[config.mk]
export PLATFORM = asap7
export DESIGN_NAME = uart_tx_fifo
export DESIGN_NICKNAME = d
export VERILOG_FILES = /design/src/rtl/uart_tx_fifo_pkg.sv /design/src/rtl/uart_tx_fifo_core.sv /design/src/rtl/uart_tx_fifo.sv
export SDC_FILE = /design/constraint.sdc
export NUM_CORES = 1
export LEC_CHECK = 0
export BUFFER_PORTS_ARGS = -buffer_cell BUFx2_ASAP7_75t_R
export CORE_MARGIN = 1.2
export CORE_UTILIZATION = 58
export CORNER = BC
export CTS_BUF_LIST = BUFx8_ASAP7_75t_R
export CTS_CLUSTER_DIAMETER = 5
export DETAILED_ROUTE_END_ITERATION = 10
export HOLD_SLACK_MARGIN = 6.0
export PLACE_DENSITY = 0.79
export RECOVER_POWER = 25
export SYNTH_ARGS = -nofsm -noshare
export SYNTH_HDL_FRONTEND = slang
export SYNTH_SLANG_ARGS = --single-unit
[constraint.sdc]
# times in ps, capacitances in fF
create_clock -name clk -period 360 [get_ports clk]
set_clock_uncertainty 20 [all_clocks]
set_input_delay 90 -clock clk [delete_from_list [all_inputs] [get_ports clk]]
set_output_delay 90 -clock clk [all_outputs]
set_load 2 [all_outputs]
[src/rtl/uart_tx_fifo_pkg.sv]
`default_nettype none
// ============================================================================
// Module   : uart_tx_fifo_pkg
// Purpose  : Shared definitions for the UART transmit path: default data
//            width / depth and the load/wait state encoding.
// Revision : 1.0 - initial release
// ============================================================================
package uart_tx_fifo_pkg;

  localparam int DEF_W        = 8;
  localparam int DEF_DEPTH    = 16;
  localparam int DEF_LOGD     = 4;
  localparam int DEF_AFULL_TH = 12;

  // IDLE: free to load the next byte; WAIT: a byte is with the UART
  typedef enum logic [0:0] {
    ST_IDLE = 1'b0,
    ST_WAIT = 1'b1
  } tx_state_e;

endpackage
`default_nettype wire

[src/rtl/uart_tx_fifo_core.sv]
`default_nettype none
// ============================================================================
// Module   : fifo_core
// Purpose  : DEPTH x W circular queue with occupancy count, sticky overflow
//            and synchronous flush. Read data is the entry at rd_ptr.
// Revision : 1.0 - initial release
// ============================================================================
module fifo_core
  import uart_tx_fifo_pkg::*;
#(
  parameter int W     = DEF_W,
  parameter int DEPTH = DEF_DEPTH,
  parameter int LOGD  = DEF_LOGD
) (
  input  logic          clk,
  input  logic          rst,
  input  logic          wr_en,
  input  logic [W-1:0]  wr_data,
  input  logic          rd_en,
  input  logic          flush,
  output logic [W-1:0]  rd_data,
  output logic [LOGD:0] count,
  output logic          empty,
  output logic          overflow
);

  localparam logic [LOGD:0] FULL_CNT = (LOGD+1)'(DEPTH);

  logic [W-1:0]    mem [DEPTH];
  logic [LOGD-1:0] wr_ptr;
  logic [LOGD-1:0] rd_ptr;
  logic            full;
  logic            push;
  logic            pop;

  assign full  = (count == FULL_CNT);
  assign empty = (count == '0);

  // A pop in the same cycle frees a slot, so a push into a full queue is
  // accepted then. Flush wins over both.
  assign pop     = rd_en && !empty && !flush;
  assign push    = wr_en && !flush && (!full || pop);
  assign rd_data = mem[rd_ptr];

  // Pointer and occupancy tracking; flush rewinds everything to slot 0
  always_ff @(posedge clk or negedge rst) begin
    if (!rst) begin
      wr_ptr <= '0;
      rd_ptr <= '0;
      count  <= '0;
    end else if (flush) begin
      wr_ptr <= '0;
      rd_ptr <= '0;
      count  <= '0;
    end else begin
      if (push) wr_ptr <= wr_ptr + 1'b1;
      if (pop)  rd_ptr <= rd_ptr + 1'b1;
      case ({push, pop})
        2'b10:   count <= count + 1'b1;
        2'b01:   count <= count - 1'b1;
        default: count <= count;
      endcase
    end
  end

  // Storage array; contents are don't-care until written
  always_ff @(posedge clk) begin
    if (push) mem[wr_ptr] <= wr_data;
  end

  // Sticky drop flag: only a non-flush push that could not be stored sets it
  always_ff @(posedge clk or negedge rst) begin
    if (!rst) begin
      overflow <= 1'b0;
    end else if (wr_en && !flush && !push) begin
      overflow <= 1'b1;
    end
  end

endmodule
`default_nettype wire

[src/rtl/uart_tx_fifo.sv]
`default_nettype none
// ============================================================================
// Module   : uart_tx_fifo
// Purpose  : Transmit FIFO between the encoder and uart_trans. Buffers bytes,
//            raises a threshold stall and hands bytes to the UART using the
//            write_TDR / trans_done handshake.
// Revision : 1.0 - initial release
// ============================================================================
module uart_tx_fifo
  import uart_tx_fifo_pkg::*;
#(
  parameter int W        = DEF_W,
  parameter int DEPTH    = DEF_DEPTH,
  parameter int LOGD     = DEF_LOGD,
  parameter int AFULL_TH = DEF_AFULL_TH
) (
  input  logic          clk,
  input  logic          rst,
  input  logic [W-1:0]  data_in,
  input  logic          data_enable,
  input  logic          flush,
  input  logic          trans_done,
  output logic [W-1:0]  data_out,
  output logic          write_TDR,
  output logic          stall,
  output logic          idle,
  output logic [LOGD:0] count,
  output logic          overflow
);

  localparam logic [LOGD:0] AFULL_CNT = (LOGD+1)'(AFULL_TH);

  tx_state_e      state;
  tx_state_e      state_nxt;
  logic           load;
  logic           empty;
  logic [W-1:0]   rd_data;

  fifo_core #(
    .W     (W),
    .DEPTH (DEPTH),
    .LOGD  (LOGD)
  ) u_fifo_core (
    .clk      (clk),
    .rst      (rst),
    .wr_en    (data_enable),
    .wr_data  (data_in),
    .rd_en    (load),
    .flush    (flush),
    .rd_data  (rd_data),
    .count    (count),
    .empty    (empty),
    .overflow (overflow)
  );

  // Load/wait state register
  always_ff @(posedge clk or negedge rst) begin
    if (!rst) state <= ST_IDLE;
    else      state <= state_nxt;
  end

  // Next state: load a byte whenever idle with data queued (flush blocks it);
  // a trans_done seen while idle is simply ignored
  always_comb begin
    state_nxt = state;
    load      = 1'b0;
    case (state)
      ST_IDLE: begin
        if (!empty && !flush) begin
          load      = 1'b1;
          state_nxt = ST_WAIT;
        end
      end
      ST_WAIT: begin
        if (trans_done) state_nxt = ST_IDLE;
      end
      default: state_nxt = ST_IDLE;
    endcase
  end

  // Registered UART interface: strobe and byte appear together one edge
  // after the load decision
  always_ff @(posedge clk or negedge rst) begin
    if (!rst) begin
      data_out  <= '0;
      write_TDR <= 1'b0;
    end else begin
      write_TDR <= load;
      if (load) data_out <= rd_data;
    end
  end

  assign stall = (count >= AFULL_CNT);
  assign idle  = (count == '0) && (state == ST_IDLE);

endmodule
`default_nettype wire

### After elaboration in Yosys (flattened, before gate mapping)

Memories as Yosys holds them, arrays and structs flattened. A register that Yosys moved wholly into a read port is not among the register bits.
Cells that the tools add are included.

| word-level totals | value |
|---|---|
| input bits | 13 |
| output and inout bits | 17 |
| memories | 1 |
| bits in registers | 16 |
| word-level logic and storage cells | 45 |
| RAM bits | 128 |

| operators by class | value |
|---|---|
| reduce and logical (&&, ||, !) cells | 17 |
| bitwise gates (word level) | 1 |
| equality and inequality tests | 3 |
| order comparisons | 1 |
| mux-type cells | 12 |
| add/sub/neg operators | 4 |

Memory list:

| memory | words | width | rd ports | clocked after Yosys merged registers in | write ports | line | text |
|---|---|---|---|---|---|---|---|
| u_fifo_core.mem | 16 | 8 | 1 | 1 | 1 | uart_tx_fifo_core.sv:29 | `logic [W-1:0] mem [DEPTH];` |

Operators with widths:

| kind | number |
|---|---|
| $mux 4 | 4 |
| $pmux 5 s2 | 1 |
| $add 4x1->4 const B | 2 |
| $logic_and 1x1->1 | 7 |
| $add 5x1->5 const B | 1 |
| $eq 5x5->1 const B | 1 |
| $ge 5x4->1 const B | 1 |
| $logic_not 1->1 | 5 |
| $logic_not 5->1 | 1 |
| $mux 1 | 5 |
| $mux 5 | 1 |
| $sub 5x1->5 const B | 1 |
| $reduce_bool 2->1 | 2 |
| $reduce_bool 3->1 | 1 |
| $eq 2x1->1 const B | 1 |
| $eq 2x2->1 const B | 1 |
| $pmux 1 s2 | 1 |
| $logic_or 1x1->1 | 1 |
| $not 1->1 | 1 |

### Logic depth before layout (Yosys ltp)

Gate-level depths: netlist of the first run.

| logic depth | value |
|---|---|
| word-level depth | 12 |
| depth in mapped cells | 12 |
| mapped depth without buffers | 11 |

### Cells and area by module

A second synthesis of the first run with hierarchy kept.

| unflattened totals | value |
|---|---|
| cells, all modules | 847 |
| area total of the unflattened synthesis | 111.872 um2 |

Modules (own cells, without submodules):

| module | sequential area each (um2) | instances | area each (um2) | cells an instance |
|---|---|---|---|---|
| fifo_core | 42.632 | 1 | 104.728 | 801 |
| uart_tx_fifo | 3.791 | 1 | 7.144 | 46 |

### Worst setup path before layout of the first run

OpenSTA, ideal clock, no wires.

| path | value |
|---|---|
| kind | input port to flip-flop |
| start point | in flush |
| end point | reg u_fifo_core.count[3] |
| required time | 325.3 ps |
| data arrival time | 319.8 ps |
| stages on the path | 12 |
| buffers on the path | 2 |
| setup time | 14.7 ps |
| path slack | 5.5 ps |
| path through | BUFx2 -> OR3x1 -> INVx1 -> BUFx2 -> NAND2x1 -> FAx1 -> INVx1 -> FAx1 -> INVx1 -> OR4x1 -> AOI21x1 -> OA21x2 |

| between the ends | value |
|---|---|
| word-level cells in the longest chain between the ends | 11 |
| elaborated cells between the ends (all ways) | 14 |
| those cells by class | 2 x eq/ne; 4 x mux; 8 x reduce/logical |

Ends and longest elaborated chain:

| element | line | text |
|---|---|---|
| start, declared | uart_tx_fifo.sv:21 | `input logic flush,` |
| $logic_not 1->1 (*) | uart_tx_fifo.sv:69 | `if (!empty && !flush) begin` |
| $logic_and 1x1->1 (*) | uart_tx_fifo.sv:69 |  |
| $mux 1 (*) | uart_tx_fifo.sv:69 |  |
| $mux 1 (*) | uart_tx_fifo.sv:67 | `case (state)` |
| via load | uart_tx_fifo.sv:35 | `logic load;` |
| $logic_and 1x1->1 (*) (2 in series) | uart_tx_fifo_core.sv:41 | `assign pop = rd_en && !empty && !flush;` |
| $logic_or 1x1->1 | uart_tx_fifo_core.sv:42 | `assign push = wr_en && !flush && (!full \|\| pop);` |
| $logic_and 1x1->1 | uart_tx_fifo_core.sv:42 |  |
| $eq 2x1->1 / $eq 2x2->1 (equally long branches) | uart_tx_fifo_core.sv:58 | `case ({push, pop})` |
| $pmux 5 s2 | uart_tx_fifo_core.sv:58 |  |
| $mux 5 | uart_tx_fifo_core.sv:51 | `end else if (flush) begin` |
| end signal, assigned | uart_tx_fifo_core.sv:59 | `2'b10: count <= count + 1'b1;` |
| end signal, assigned | uart_tx_fifo_core.sv:60 | `2'b01: count <= count - 1'b1;` |
| end signal, assigned | uart_tx_fifo_core.sv:61 | `default: count <= count;` |
| end, declared | uart_tx_fifo_core.sv:22 | `output logic [LOGD:0] count,` |

Mark *: on every way through the listed nets, which the timed path passes. The rest lies on a longest branch.
A chain may end at the register's enable or synchronous reset.

### Worst setup path after layout of the first run

| path | value |
|---|---|
| start point | reg u_fifo_core.count[2] |
| end point | reg u_fifo_core.count[3] |

| between the ends | value |
|---|---|
| word-level cells in the longest chain between the ends | 12 |
| elaborated cells between the ends (all ways) | 18 |
| those cells by class | 2 x add/sub; 3 x eq/ne; 4 x mux; 9 x reduce/logical |

Ends and longest elaborated chain:

| element | line | text |
|---|---|---|
| $logic_not 5->1 | uart_tx_fifo_core.sv:37 | `assign empty = (count == '0);` |
| $logic_not 1->1 | uart_tx_fifo_core.sv:41, uart_tx_fifo.sv:69 |  |
| $logic_and 1x1->1 | uart_tx_fifo.sv:69 |  |
| $mux 1 | uart_tx_fifo.sv:69 |  |
| $mux 1 | uart_tx_fifo.sv:67 |  |
| $logic_and 1x1->1 (2 in series) | uart_tx_fifo_core.sv:41 |  |
| $logic_or 1x1->1 | uart_tx_fifo_core.sv:42 |  |
| $logic_and 1x1->1 | uart_tx_fifo_core.sv:42 |  |
| $eq 2x1->1 / $eq 2x2->1 (equally long branches) | uart_tx_fifo_core.sv:58 |  |
| $pmux 5 s2 | uart_tx_fifo_core.sv:58 |  |
| $mux 5 | uart_tx_fifo_core.sv:51 |  |

Parallel ways exist; a longest one is shown, timed or not.

==> flow_metrics.env, run 1 <==
export IMPL_worst_endpoint_arrival_ps=328
export IMPL_vdd_drop_max_uv=5000
export IMPL_max_slew_worst_pin_slew_ps=198
export IMPL_detail_route_wl_per_cell_um=2.22
export IMPL_dp_hpwl_mm=1.30
export IMPL_initialDrtViolationCount=192
export IMPL_final_hold_violation_count=0
export IMPL_floorplan_die_height_um=16.0
export IMPL_yosysMostFrequentCell="NAND2x1_ASAP7_75t_R"
export IMPL_critPathCaptureType="flip-flop"
export IMPL_rsz_0062_raised_after_global_routing="no"
export IMPL_cts_resized_gates=0
export IMPL_hold_path_class="flip-flop to flip-flop"
export IMPL_yosys_area_top_type_share=0.350
export IMPL_max_slew_margin_rel=0.381
export IMPL_startpoint_type="flip-flop"
export IMPL_design_core_area_um2=179
export IMPL_insertedDiodeCount=0
export IMPL_power_per_cell_area_nw_per_um2=19200
export IMPL_route_vias_total=6972
export IMPL_synth_top_cell_by_area="DFFHQNx1_ASAP7_75t_R"
export IMPL_synth_cells_most_frequent="137 x NAND2x1_ASAP7_75t_R, 130 x OA21x2_ASAP7_75t_R, 128 x DFFHQNx1_ASAP7_75t_R"
export IMPL_ys_warn_count=1
export IMPL_htreeDepth=4
export IMPL_gpl_final_weighted_congestion=0.598
export IMPL_initial_utilization=0.597
export IMPL_tritoncts="built"
export IMPL_global_route_overflow_total=0
export IMPL_cts_setup_buffers=0
export IMPL_avgSynthCellArea_um2=0.138
export IMPL_postSynth_asyncResetShare=0.158
export IMPL_cpMostUsedCell="INVx1_ASAP7_75t_R"
export IMPL_post_drt_via_cell_ratio=7.72
export IMPL_numPortBuffers=29
export IMPL_synthesis_area_um2=107
export IMPL_finalCritPeriodShare=0.871
export IMPL_placement_rows=49
export IMPL_post_route_min_period_ps=314
export IMPL_crit_path_cell_trace="AND5x1, OR3x1, INVx1, NAND2x1, FAx1, INVx1, FAx1, INVx1, OR4x1, AOI21x1, OA21x2"
export IMPL_area_delta_synth_final_pct=3.95
export IMPL_cts_buffers_inserted=17
export IMPL_wl_mm=2.00
export IMPL_fp_dieArea_um2=255
export IMPL_status="completed"
export IMPL_timing_critical_path_max_delay_family="simple AND/OR/NAND/NOR gates"
export IMPL_numClockSinks=152
export IMPL_report_final_slew_viol_count=0
export IMPL_grt_total_usage=0.0957
export IMPL_yosys_top_cells_area="DFFHQNx1_ASAP7_75t_R 35%, OA21x2_ASAP7_75t_R 12%, NAND2x1_ASAP7_75t_R 11%"
export IMPL_power_static_leakage_uw=0.0690
export IMPL_critical_path_rt_ps=375
export IMPL_die_x_um=16.0
export IMPL_cp_num_buf_inv=3
export IMPL_ctsRootBufferMaster="BUFx8_ASAP7_75t_R"
export IMPL_fmax_mhz=3190
export IMPL_fillers=893
export IMPL_clock_path_buffers=2
export IMPL_insertion_delay_ps=49
export IMPL_detail_route_antenna_nets=0
export IMPL_io_pin_count=30
export IMPL_path_clk_slew_ps=13
export IMPL_final_net_count=807
export IMPL_cts_hold_fix_buffers=0
export IMPL_worst_setup_path_class="flip-flop to flip-flop"
export IMPL_grt_first_pass_wirelength_mm=3.20
export IMPL_critical_path_slowest_cell="DFFASRHQNx1_ASAP7_75t_R"
export IMPL_first_pass_iters=3
export IMPL_ys_flop_type="DFFHQNx1_ASAP7_75t_R"
export IMPL_setup_violations=0
export IMPL_postSynthRegisterBits=152
export IMPL_final_layout_size_suffix_gt1_frac=0.373
export IMPL_instances_no_fill=903
export IMPL_yosysSeqAreaShare=0.435
export IMPL_slowest_cell_delay_on_critical_path_ps=58
export IMPL_dp_cells=871
export IMPL_vias_in_the_first_global_route=6337
export IMPL_hold_worst_slack_ps=16.9
export IMPL_grt_max_degree=68
export IMPL_synthCells=773
export IMPL_critPathMaxFanout=5
export IMPL_synth_distinct_cells=33
export IMPL_drv_cap=0
export IMPL_tns_ps=0
export IMPL_post_route_drc_count=0
## through the flow
| stage | area (um2) | power (uW) | setup slack [ps] | util |
|---|---|---|---|---|
| finish | 111 | 2120 | 46.4 | 0.621 |
| global route | 111 | 2180 | 37.9 | 0.621 |
| CTS | 111 | 2130 | 48.6 | 0.621 |
| detailed placement | 107 | 1630 | 37.4 | 0.597 |
| global placement | 107 | 1630 | 38.9 | 0.597 |
| floorplan | 108 | 1530 | 5.49 | - |
## state kept, by name, indices dropped and copies added, names as in the netlist
name	flops
u_fifo_core.wr_ptr	4
u_fifo_core.count	5
u_fifo_core.rd_ptr	4
data_out	8
state	1
write_TDR	1
u_fifo_core.overflow	1
u_fifo_core.mem	128
## cell type report
| cell class | count | area [um2] | area share |
|---|---|---|---|
| well taps | 98 | 2.86 | 0.0258 |
| multi-input cells | 516 | 51.0 | 0.460 |
| flip-flops and latches | 152 | 46.4 | 0.419 |
| clock buffers | 18 | 3.15 | 0.0284 |
| inverters | 35 | 1.62 | 0.0146 |
| repair buffers | 46 | 3.60 | 0.0325 |
| tie cells | 24 | 1.05 | 0.00947 |
| clock inverters | 14 | 1.22 | 0.0110 |
## worst reg2reg max path, stage delays in order (launching register included)
cell                     delay (ps)
DFFASRHQNx1_ASAP7_75t_R          58
AND5x1_ASAP7_75t_R               32
OR3x1_ASAP7_75t_R                25
INVx1_ASAP7_75t_R                11
NAND2x1_ASAP7_75t_R              15
FAx1_ASAP7_75t_R                 36
INVx1_ASAP7_75t_R                16
FAx1_ASAP7_75t_R                 23
INVx1_ASAP7_75t_R                 9
OR4x1_ASAP7_75t_R                28
AOI21x1_ASAP7_75t_R              10
OA21x2_ASAP7_75t_R               18
## path summary, 6_finish.rpt
kind	start	end	slack, ps	cells after the start
max in group asynchronous	rst	data_out[3]$_DFFE_PN0P_	266	1
max reg2reg	u_fifo_core.count[2]$_DFFE_PN0P_	u_fifo_core.count[3]$_DFFE_PN0P_	46	11
max	u_fifo_core.count[2]$_DFFE_PN0P_	u_fifo_core.count[3]$_DFFE_PN0P_	46	11
min	u_fifo_core.overflow$_DFFE_PN0P_	u_fifo_core.overflow$_DFFE_PN0P_	17	1
min reg2reg	u_fifo_core.overflow$_DFFE_PN0P_	u_fifo_core.overflow$_DFFE_PN0P_	17	1
min in group asynchronous	rst	data_out[1]$_DFFE_PN0P_	33	1
## report_power, final
group          switching [uW]  internal (uW)  leakage (uW)  total, uW
clock                     261            249       0.00365        510
combinational             343            369        0.0455        713
sequential               91.4            810        0.0198        902
## metal layers
| layer | track usage | wire length (um) | vias to the layer above |
|---|---|---|---|
| M2 | 0.220 | 778 | 3906 |
| M1 | - | - | 2641 |
| M7 | 0 | 0 | - |
| M6 | 0 | 0 | 0 |
| M4 | 0.0289 | 195 | 33 |
| M3 | 0.196 | 995 | 392 |
| M5 | 0.0205 | 33 | 0 |
## layout by cell type, fill, tap and decap left out
master	synthesis	routed
FAx1_ASAP7_75t_R	2	2
INVx3_ASAP7_75t_R	1	6
BUFx2_ASAP7_75t_R	38	33
DFFASRHQNx1_ASAP7_75t_R	24	24
NAND2x1_ASAP7_75t_R	137	137
AO21x1_ASAP7_75t_R	70	70
BUFx3_ASAP7_75t_R	8	12
INVx6_ASAP7_75t_R	0	1
BUFx6f_ASAP7_75t_R	10	1
AND3x1_ASAP7_75t_R	7	7
DFFHQNx1_ASAP7_75t_R	128	128
OR3x1_ASAP7_75t_R	16	16
INVx5_ASAP7_75t_R	1	4
XNOR2x2_ASAP7_75t_R	4	4
AND4x1_ASAP7_75t_R	0	1
TIEHIx1_ASAP7_75t_R	1	24
AO22x1_ASAP7_75t_R	2	2
INVx4_ASAP7_75t_R	0	5
AOI221x1_ASAP7_75t_R	1	1
AND5x1_ASAP7_75t_R	1	1
BUFx8_ASAP7_75t_R	0	18
AO221x1_ASAP7_75t_R	29	29
OA21x2_ASAP7_75t_R	130	130
OA211x2_ASAP7_75t_R	5	5
AND2x2_ASAP7_75t_R	69	69
NAND3x1_ASAP7_75t_R	1	1
OA222x2_ASAP7_75t_R	7	7
NOR2x1_ASAP7_75t_R	3	3
XOR2x2_ASAP7_75t_R	2	2
INVx1_ASAP7_75t_R	33	33
OR4x1_ASAP7_75t_R	18	18
OR2x2_ASAP7_75t_R	3	3
AOI21x1_ASAP7_75t_R	4	4
OAI21x1_ASAP7_75t_R	4	4
## kinds of logic after synthesis
logic type               count (synthesis)  synth area share
buffers and inverters                  104            0.0865
XOR/XNOR                                 6           0.00902
other                                    1          0.000410
AO/OA/AOI/OAI                          252             0.251
AND/OR/NAND/NOR                        256             0.214
flip-flops                             152             0.435
adder cells (fa/ha/maj)                  2           0.00383
(Power assumes the default switching activity.)
==> run 2: changes to the inputs <==
--- a/config.mk
+++ b/config.mk
@@ -6,14 +6,17 @@
 export NUM_CORES = 1
 export LEC_CHECK = 0
 export BUFFER_PORTS_ARGS = -buffer_cell BUFx2_ASAP7_75t_R
+export CELL_PAD_IN_SITES_DETAIL_PLACEMENT = 0
+export CELL_PAD_IN_SITES_GLOBAL_PLACEMENT = 1
+export CORE_ASPECT_RATIO = 0.75
 export CORE_MARGIN = 1.2
-export CORE_UTILIZATION = 58
+export CORE_UTILIZATION = 52
 export CORNER = BC
 export CTS_BUF_LIST = BUFx8_ASAP7_75t_R
 export CTS_CLUSTER_DIAMETER = 5
 export DETAILED_ROUTE_END_ITERATION = 10
 export HOLD_SLACK_MARGIN = 6.0
-export PLACE_DENSITY = 0.79
+export PLACE_DENSITY = 0.85
 export RECOVER_POWER = 25
 export SYNTH_ARGS = -nofsm -noshare
 export SYNTH_HDL_FRONTEND = slang
==> flow_metrics.env, run 2 (synthesis gave the netlist of run 1 again) <==
export IMPL_final_net_count=805
export IMPL_initial_utilization=0.533
export IMPL_finalWorstSetupSlack_ps=48.0
export IMPL_hold_worst_slack_ps=17.6
export IMPL_m4_wirelength_um=201
export IMPL_tritoncts="built"
export IMPL_critical_path_rt_ps=375
export IMPL_initialDrtViolationCount=225
export IMPL_insertedDiodeCount=0
export IMPL_m2Wirelength_um=845
export IMPL_clock_path_buffers=2
export IMPL_status="completed"
export IMPL_wl_mm=2.11
export IMPL_biggestRegsByFlops="u_fifo_core.mem (128), data_out (8), u_fifo_core.count (5)"
export IMPL_p_switching_uw=704
export IMPL_post_route_drc_count=0
export IMPL_power_static_leakage_uw=0.0684
export IMPL_cts_setup_buffers=0
export IMPL_startpoint_type="flip-flop"
export IMPL_max_slew_worst_pin_slew_ps=118
export IMPL_htreeDepth=4
export IMPL_detail_route_wl_per_cell_um=2.37
export IMPL_design_core_area_um2=200
export IMPL_post_route_util=0.552
export IMPL_power_per_cell_area_nw_per_um2=19200
export IMPL_detail_route_antenna_nets=0
export IMPL_ctsRootBufferMaster="BUFx8_ASAP7_75t_R"
export IMPL_cts_buffers_inserted=17
export IMPL_totalPowerFinal_uw=2120
export IMPL_critical_path_slowest_cell="DFFASRHQNx1_ASAP7_75t_R"
export IMPL_placement_rows=45
export IMPL_io_pin_count=30
export IMPL_critPathMaxFanout=5
export IMPL_fmax_mhz=3210
export IMPL_sw_frac_of_total=0.332
export IMPL_slowest_cell_delay_on_critical_path_ps=60
export IMPL_final_layout_size_suffix_gt1_frac=0.370
export IMPL_setup_violations=0
export IMPL_hold_path_class="flip-flop to flip-flop"
export IMPL_internal_power_uw=1420
export IMPL_layout_cells_most_common="NAND2x1_ASAP7_75t_R"
export IMPL_clock_power_share=0.237
export IMPL_gpl_final_weighted_congestion=0.563
export IMPL_global_route_overflow_total=0
export IMPL_cts_hold_fix_buffers=0
export IMPL_numPortBuffers=29
export IMPL_die_x_um=18.9
export IMPL_numClockSinks=152
export IMPL_vias_in_the_first_global_route=6471
export IMPL_worst_setup_path_class="flip-flop to flip-flop"
export IMPL_finalCritPeriodShare=0.867
export IMPL_report_final_slew_viol_count=0
export IMPL_grt_max_degree=34
export IMPL_crit_path_cell_trace="AND5x1, OR3x1, INVx1, NAND2x1, FAx1, INVx1, FAx1, INVx1, OR4x1, AOI21x1, OA21x2"
export IMPL_rsz_0062_raised_after_global_routing="no"
export IMPL_power_frac_comb=0.335
export IMPL_layout_common_cells="137 x NAND2x1_ASAP7_75t_R, 130 x OA21x2_ASAP7_75t_R, 128 x DFFHQNx1_ASAP7_75t_R"
export IMPL_cpMostUsedCell="INVx1_ASAP7_75t_R"
export IMPL_fp_dieArea_um2=280
export IMPL_largest_register="u_fifo_core.mem"
export IMPL_area_delta_synth_final_pct=3.62
export IMPL_pwr_share_seq=0.429
export IMPL_first_pass_iters=4
export IMPL_fillers=988
export IMPL_route_vias_total=7021
export IMPL_cts_resized_gates=0
export IMPL_drv_cap=0
export IMPL_vdd_drop_max_uv=8400
export IMPL_m3WireLength_mm=1.02
export IMPL_post_route_min_period_ps=312
export IMPL_path_clk_slew_ps=13
export IMPL_insertion_delay_ps=51
export IMPL_tns_ps=0
export IMPL_grt_first_pass_wirelength_mm=3.32
export IMPL_dp_hpwl_mm=1.41
export IMPL_grt_total_usage=0.0936
export IMPL_floorplan_die_height_um=14.8
export IMPL_post_drt_via_cell_ratio=7.86
export IMPL_pre_cts_slack_ps=38.0
export IMPL_max_slew_margin_rel=0.632
export IMPL_critPathCaptureType="flip-flop"
export IMPL_largest_register_ffs=128
export IMPL_final_hold_violation_count=0
export IMPL_worst_endpoint_arrival_ps=327
==> run 2: cell types whose count changed in the layout (fill, tap and decap cells not counted), moves of 2 or more <==
cell	change
BUFx2_ASAP7_75t_R	-2
INVx2_ASAP7_75t_R	+3
INVx3_ASAP7_75t_R	-3
INVx4_ASAP7_75t_R	-3
INVx5_ASAP7_75t_R	+2
==> run 2: per-layer routing <==
layer / part of all wire / GRT usage
M2: 0.40 / 0.218
M3: 0.48 / 0.188
M4: 0.095 / 0.0273
M5: 0.020 / 0.0213
M6: 0 / 0
M7: 0 / 0
==> run 2: critical path, delay by kind of cell, from the launching register on <==
| kind | cells | cell delay [ps] |
|---|---|---|
| AND/OR/NAND/NOR | 4 | 97 |
| AO/OA/AOI/OAI | 2 | 27 |
| adder cells (fa/ha/maj) | 2 | 57 |
| buffers and inverters | 3 | 35 |
| flip-flops | 1 | 60 |
==> run 2: layout make-up <==
cell class,count,area [um2],share of cell area
tie,24,1.05,0.00950
clock buffer,17,2.97,0.0269
multi-input combinational,516,51.0,0.461
tap,90,2.62,0.0237
clock inverter,15,1.49,0.0135
timing repair buffer,44,3.40,0.0307
inverter,35,1.62,0.0146
sequential,152,46.4,0.420
==> run 2: through the flow <==
step           cell area [um2]  std cells
2_1_floorplan              108        796
3_3_place_gp               106        861
3_5_place_dp               106        861
4_1_cts                    111        893
5_1_grt                    111        893
6_report                   111        893
==> run 2: final timing paths <==
path | from | end | slack [ps] | cells after the start
min reg2reg | u_fifo_core.overflow$_DFFE_PN0P_ | u_fifo_core.overflow$_DFFE_PN0P_ | 18 | 1
min | u_fifo_core.overflow$_DFFE_PN0P_ | u_fifo_core.overflow$_DFFE_PN0P_ | 18 | 1
max | u_fifo_core.count[2]$_DFFE_PN0P_ | u_fifo_core.count[3]$_DFFE_PN0P_ | 48 | 11
max reg2reg | u_fifo_core.count[2]$_DFFE_PN0P_ | u_fifo_core.count[3]$_DFFE_PN0P_ | 48 | 11
max in group asynchronous | rst | data_out[4]$_DFFE_PN0P_ | 266 | 1
min in group asynchronous | rst | u_fifo_core.count[1]$_DFFE_PN0P_ | 32 | 1
==> run 2: power groups by stage <==
stage,combinational [uW],clock [uW],sequential (uW)
after CTS,711,505,909
after global routing,740,527,916
final,709,502,909
after detailed placement,709,0,928
after floorplan,624,0,910
after global placement,702,0,927
==> run 3: changes to the inputs <==
--- a/config.mk
+++ b/config.mk
@@ -8,8 +8,7 @@
 export BUFFER_PORTS_ARGS = -buffer_cell BUFx2_ASAP7_75t_R
 export CELL_PAD_IN_SITES_DETAIL_PLACEMENT = 0
 export CELL_PAD_IN_SITES_GLOBAL_PLACEMENT = 1
-export CORE_ASPECT_RATIO = 0.75
-export CORE_MARGIN = 1.2
+export CORE_ASPECT_RATIO = 1.2
 export CORE_UTILIZATION = 52
 export CORNER = BC
 export CTS_BUF_LIST = BUFx8_ASAP7_75t_R
==> flow_metrics.env, run 3 (synthesis gave the netlist of run 1 again) <==
export IMPL_min_delay_path_depth=1
export IMPL_multiInputGateArea_um2=51.0
export IMPL_critical_path_slowest_cell="DFFASRHQNx1_ASAP7_75t_R"
export IMPL_ctsRootBufferMaster="BUFx8_ASAP7_75t_R"
export IMPL_cpMostUsedCell="INVx1_ASAP7_75t_R"
export IMPL_dp_hpwl_mm=1.32
export IMPL_grt_total_usage=0.0944
export IMPL_clock_path_buffers=2
export IMPL_io_pin_count=30
export IMPL_tns_ps=0
export IMPL_post_drt_via_cell_ratio=7.48
export IMPL_biggestRegsByFlops="u_fifo_core.mem (128), data_out (8), u_fifo_core.count (5)"
export IMPL_critical_path_rt_ps=375
export IMPL_cts_hold_fix_buffers=0
export IMPL_tritoncts="built"
export IMPL_area_delta_synth_final_pct=4.47
export IMPL_grt_max_degree=68
export IMPL_cp_num_buf_inv=3
export IMPL_cts_buffers_inserted=17
export IMPL_vdd_drop_max_uv=4740
export IMPL_placed_area_um2=107
export IMPL_crit_path_cell_trace="AND5x1, OR3x1, INVx1, NAND2x1, FAx1, INVx1, FAx1, INVx1, OR4x1, AOI21x1, OA21x2"
export IMPL_finalWorstSetupSlack_ps=49.7
export IMPL_drv_cap=0
export IMPL_wl_mm=2.06
export IMPL_fillers=1014
export IMPL_worstReg2RegEnd="u_fifo_core.count[3]$_DFFE_PN0P_"
export IMPL_numClockSinks=152
export IMPL_hold_path_class="flip-flop to flip-flop"
export IMPL_vias_in_the_first_global_route=6225
export IMPL_setup_violations=0
export IMPL_die_x_um=15.1
export IMPL_report_final_slew_viol_count=0
export IMPL_finalCritPeriodShare=0.862
export IMPL_reg2reg_depth=11
export IMPL_insertion_delay_ps=48
export IMPL_global_route_overflow_total=0
export IMPL_path_clk_slew_ps=13
export IMPL_fp_dieArea_um2=267
export IMPL_route_vias_total=6871
export IMPL_slowest_cell_delay_on_critical_path_ps=57
export IMPL_post_route_util=0.556
export IMPL_detail_route_wl_per_cell_um=2.24
export IMPL_cts_setup_buffers=0
export IMPL_fmax_mhz=3220
export IMPL_largest_register="u_fifo_core.mem"
export IMPL_startpoint_type="flip-flop"
export IMPL_grt_first_pass_wirelength_mm=3.24
export IMPL_worst_endpoint_arrival_ps=325
export IMPL_floorplan_die_height_um=17.7
export IMPL_detail_route_antenna_nets=0
export IMPL_largest_register_ffs=128
export IMPL_final_hold_violation_count=0
export IMPL_r2r_start="u_fifo_core.count[2]$_DFFE_PN0P_"
export IMPL_rsz_0062_raised_after_global_routing="no"
export IMPL_numPortBuffers=29
export IMPL_layout_cells_most_common="NAND2x1_ASAP7_75t_R"
export IMPL_finalInstanceArea_um2=111
export IMPL_power_per_cell_area_nw_per_um2=19100
export IMPL_timing_critical_path_max_delay_family="simple AND/OR/NAND/NOR gates"
export IMPL_post_route_drc_count=0
export IMPL_insertedDiodeCount=0
export IMPL_design_core_area_um2=200
export IMPL_worst_hold_path_endpoint="u_fifo_core.overflow$_DFFE_PN0P_"
export IMPL_first_pass_iters=4
export IMPL_layout_common_cells="137 x NAND2x1_ASAP7_75t_R, 130 x OA21x2_ASAP7_75t_R, 128 x DFFHQNx1_ASAP7_75t_R"
export IMPL_totalPowerFinal_uw=2130
export IMPL_max_slew_worst_pin_slew_ps=184
export IMPL_placement_rows=57
export IMPL_worst_setup_path_class="flip-flop to flip-flop"
export IMPL_critPathCaptureType="flip-flop"
export IMPL_post_route_min_period_ps=310
export IMPL_worst_hold_startpoint="u_fifo_core.overflow$_DFFE_PN0P_"
export IMPL_gpl_final_weighted_congestion=0.542
export IMPL_pre_cts_slack_ps=39.0
export IMPL_max_slew_margin_rel=0.424
export IMPL_initialDrtViolationCount=166
export IMPL_cts_resized_gates=0
export IMPL_final_net_count=808
export IMPL_status="completed"
export IMPL_final_layout_size_suffix_gt1_frac=0.370
export IMPL_timing_reg2reg_setup_slack_ps=50
export IMPL_power_static_leakage_uw=0.0693
export IMPL_htreeDepth=4
export IMPL_layout_area_seq_um2=46.4
export IMPL_initial_utilization=0.533
export IMPL_critPathMaxFanout=5
[run 3: cell types whose count changed in the layout (fill, tap and decap cells not counted)]
cell	before	now
BUFx2_ASAP7_75t_R	31	32
INVx6_ASAP7_75t_R	1	3
INVx1_ASAP7_75t_R	34	35
CKINVDCx5p33_ASAP7_75t_R	1	0
BUFx3_ASAP7_75t_R	13	15
INVx2_ASAP7_75t_R	3	1
BUFx8_ASAP7_75t_R	17	20
INVx5_ASAP7_75t_R	6	2
[run 3: worst register-to-register path: cells and delay by family, from the launching register on]
| family | cells | stage delay, ps |
|---|---|---|
| buffers and inverters | 3 | 36 |
| adder cells (fa/ha/maj) | 2 | 57 |
| flip-flops | 1 | 57 |
| AO/OA/AOI/OAI | 2 | 28 |
| AND/OR/NAND/NOR | 4 | 100 |
[run 3: worst max-delay path by stage]
stage,start,to,slack (ps),cells after the start
final,u_fifo_core.count[2]$_DFFE_PN0P_,u_fifo_core.count[3]$_DFFE_PN0P_,50,11
after CTS,u_fifo_core.count[2]$_DFFE_PN0P_,u_fifo_core.count[3]$_DFFE_PN0P_,50,11
after global routing,u_fifo_core.count[2]$_DFFE_PN0P_,u_fifo_core.count[3]$_DFFE_PN0P_,39,11
after floorplan,flush,u_fifo_core.count[3]$_DFFE_PN0P_,5,12
after detailed placement,flush,u_fifo_core.mem[14][1]$_DFFE_PP_,39,6
after global placement,flush,u_fifo_core.mem[14][2]$_DFFE_PP_,42,6
[run 3: routing by layer]
layer  global-route usage  routed length, um  part of all wire
M4                 0.0227                188             0.091
M2                  0.221                780              0.38
M3                  0.192               1050              0.51
M7                      0                  0                 0
M6                      0                  0                 0
M5                 0.0241                 41             0.020
[run 3: report_power, final]
group / switching [uW] / internal [uW] / leakage (uW) / total [uW]
registers: 93.0 / 810 / 0.0198 / 903
logic: 341 / 366 / 0.0457 / 707
clock network: 247 / 267 / 0.00371 / 515
[run 3: metrics by stage]
step	hold WS [ps]	std cells
finish	17.4	919
global route	18.6	919
CTS	18.2	919
detailed placement	18.1	888
global placement	17.6	888
floorplan	15.9	796
[run 3: layout make-up]
cell class / instances / area share
Clock buffer: 20 / 0.0314
Clock inverter: 11 / 0.00824
Inverter: 35 / 0.0145
Multi-Input combinational cell: 516 / 0.457
Sequential cell: 152 / 0.417
Tap cell: 114 / 0.0298
Tie cell: 24 / 0.00942
Timing Repair Buffer: 47 / 0.0327
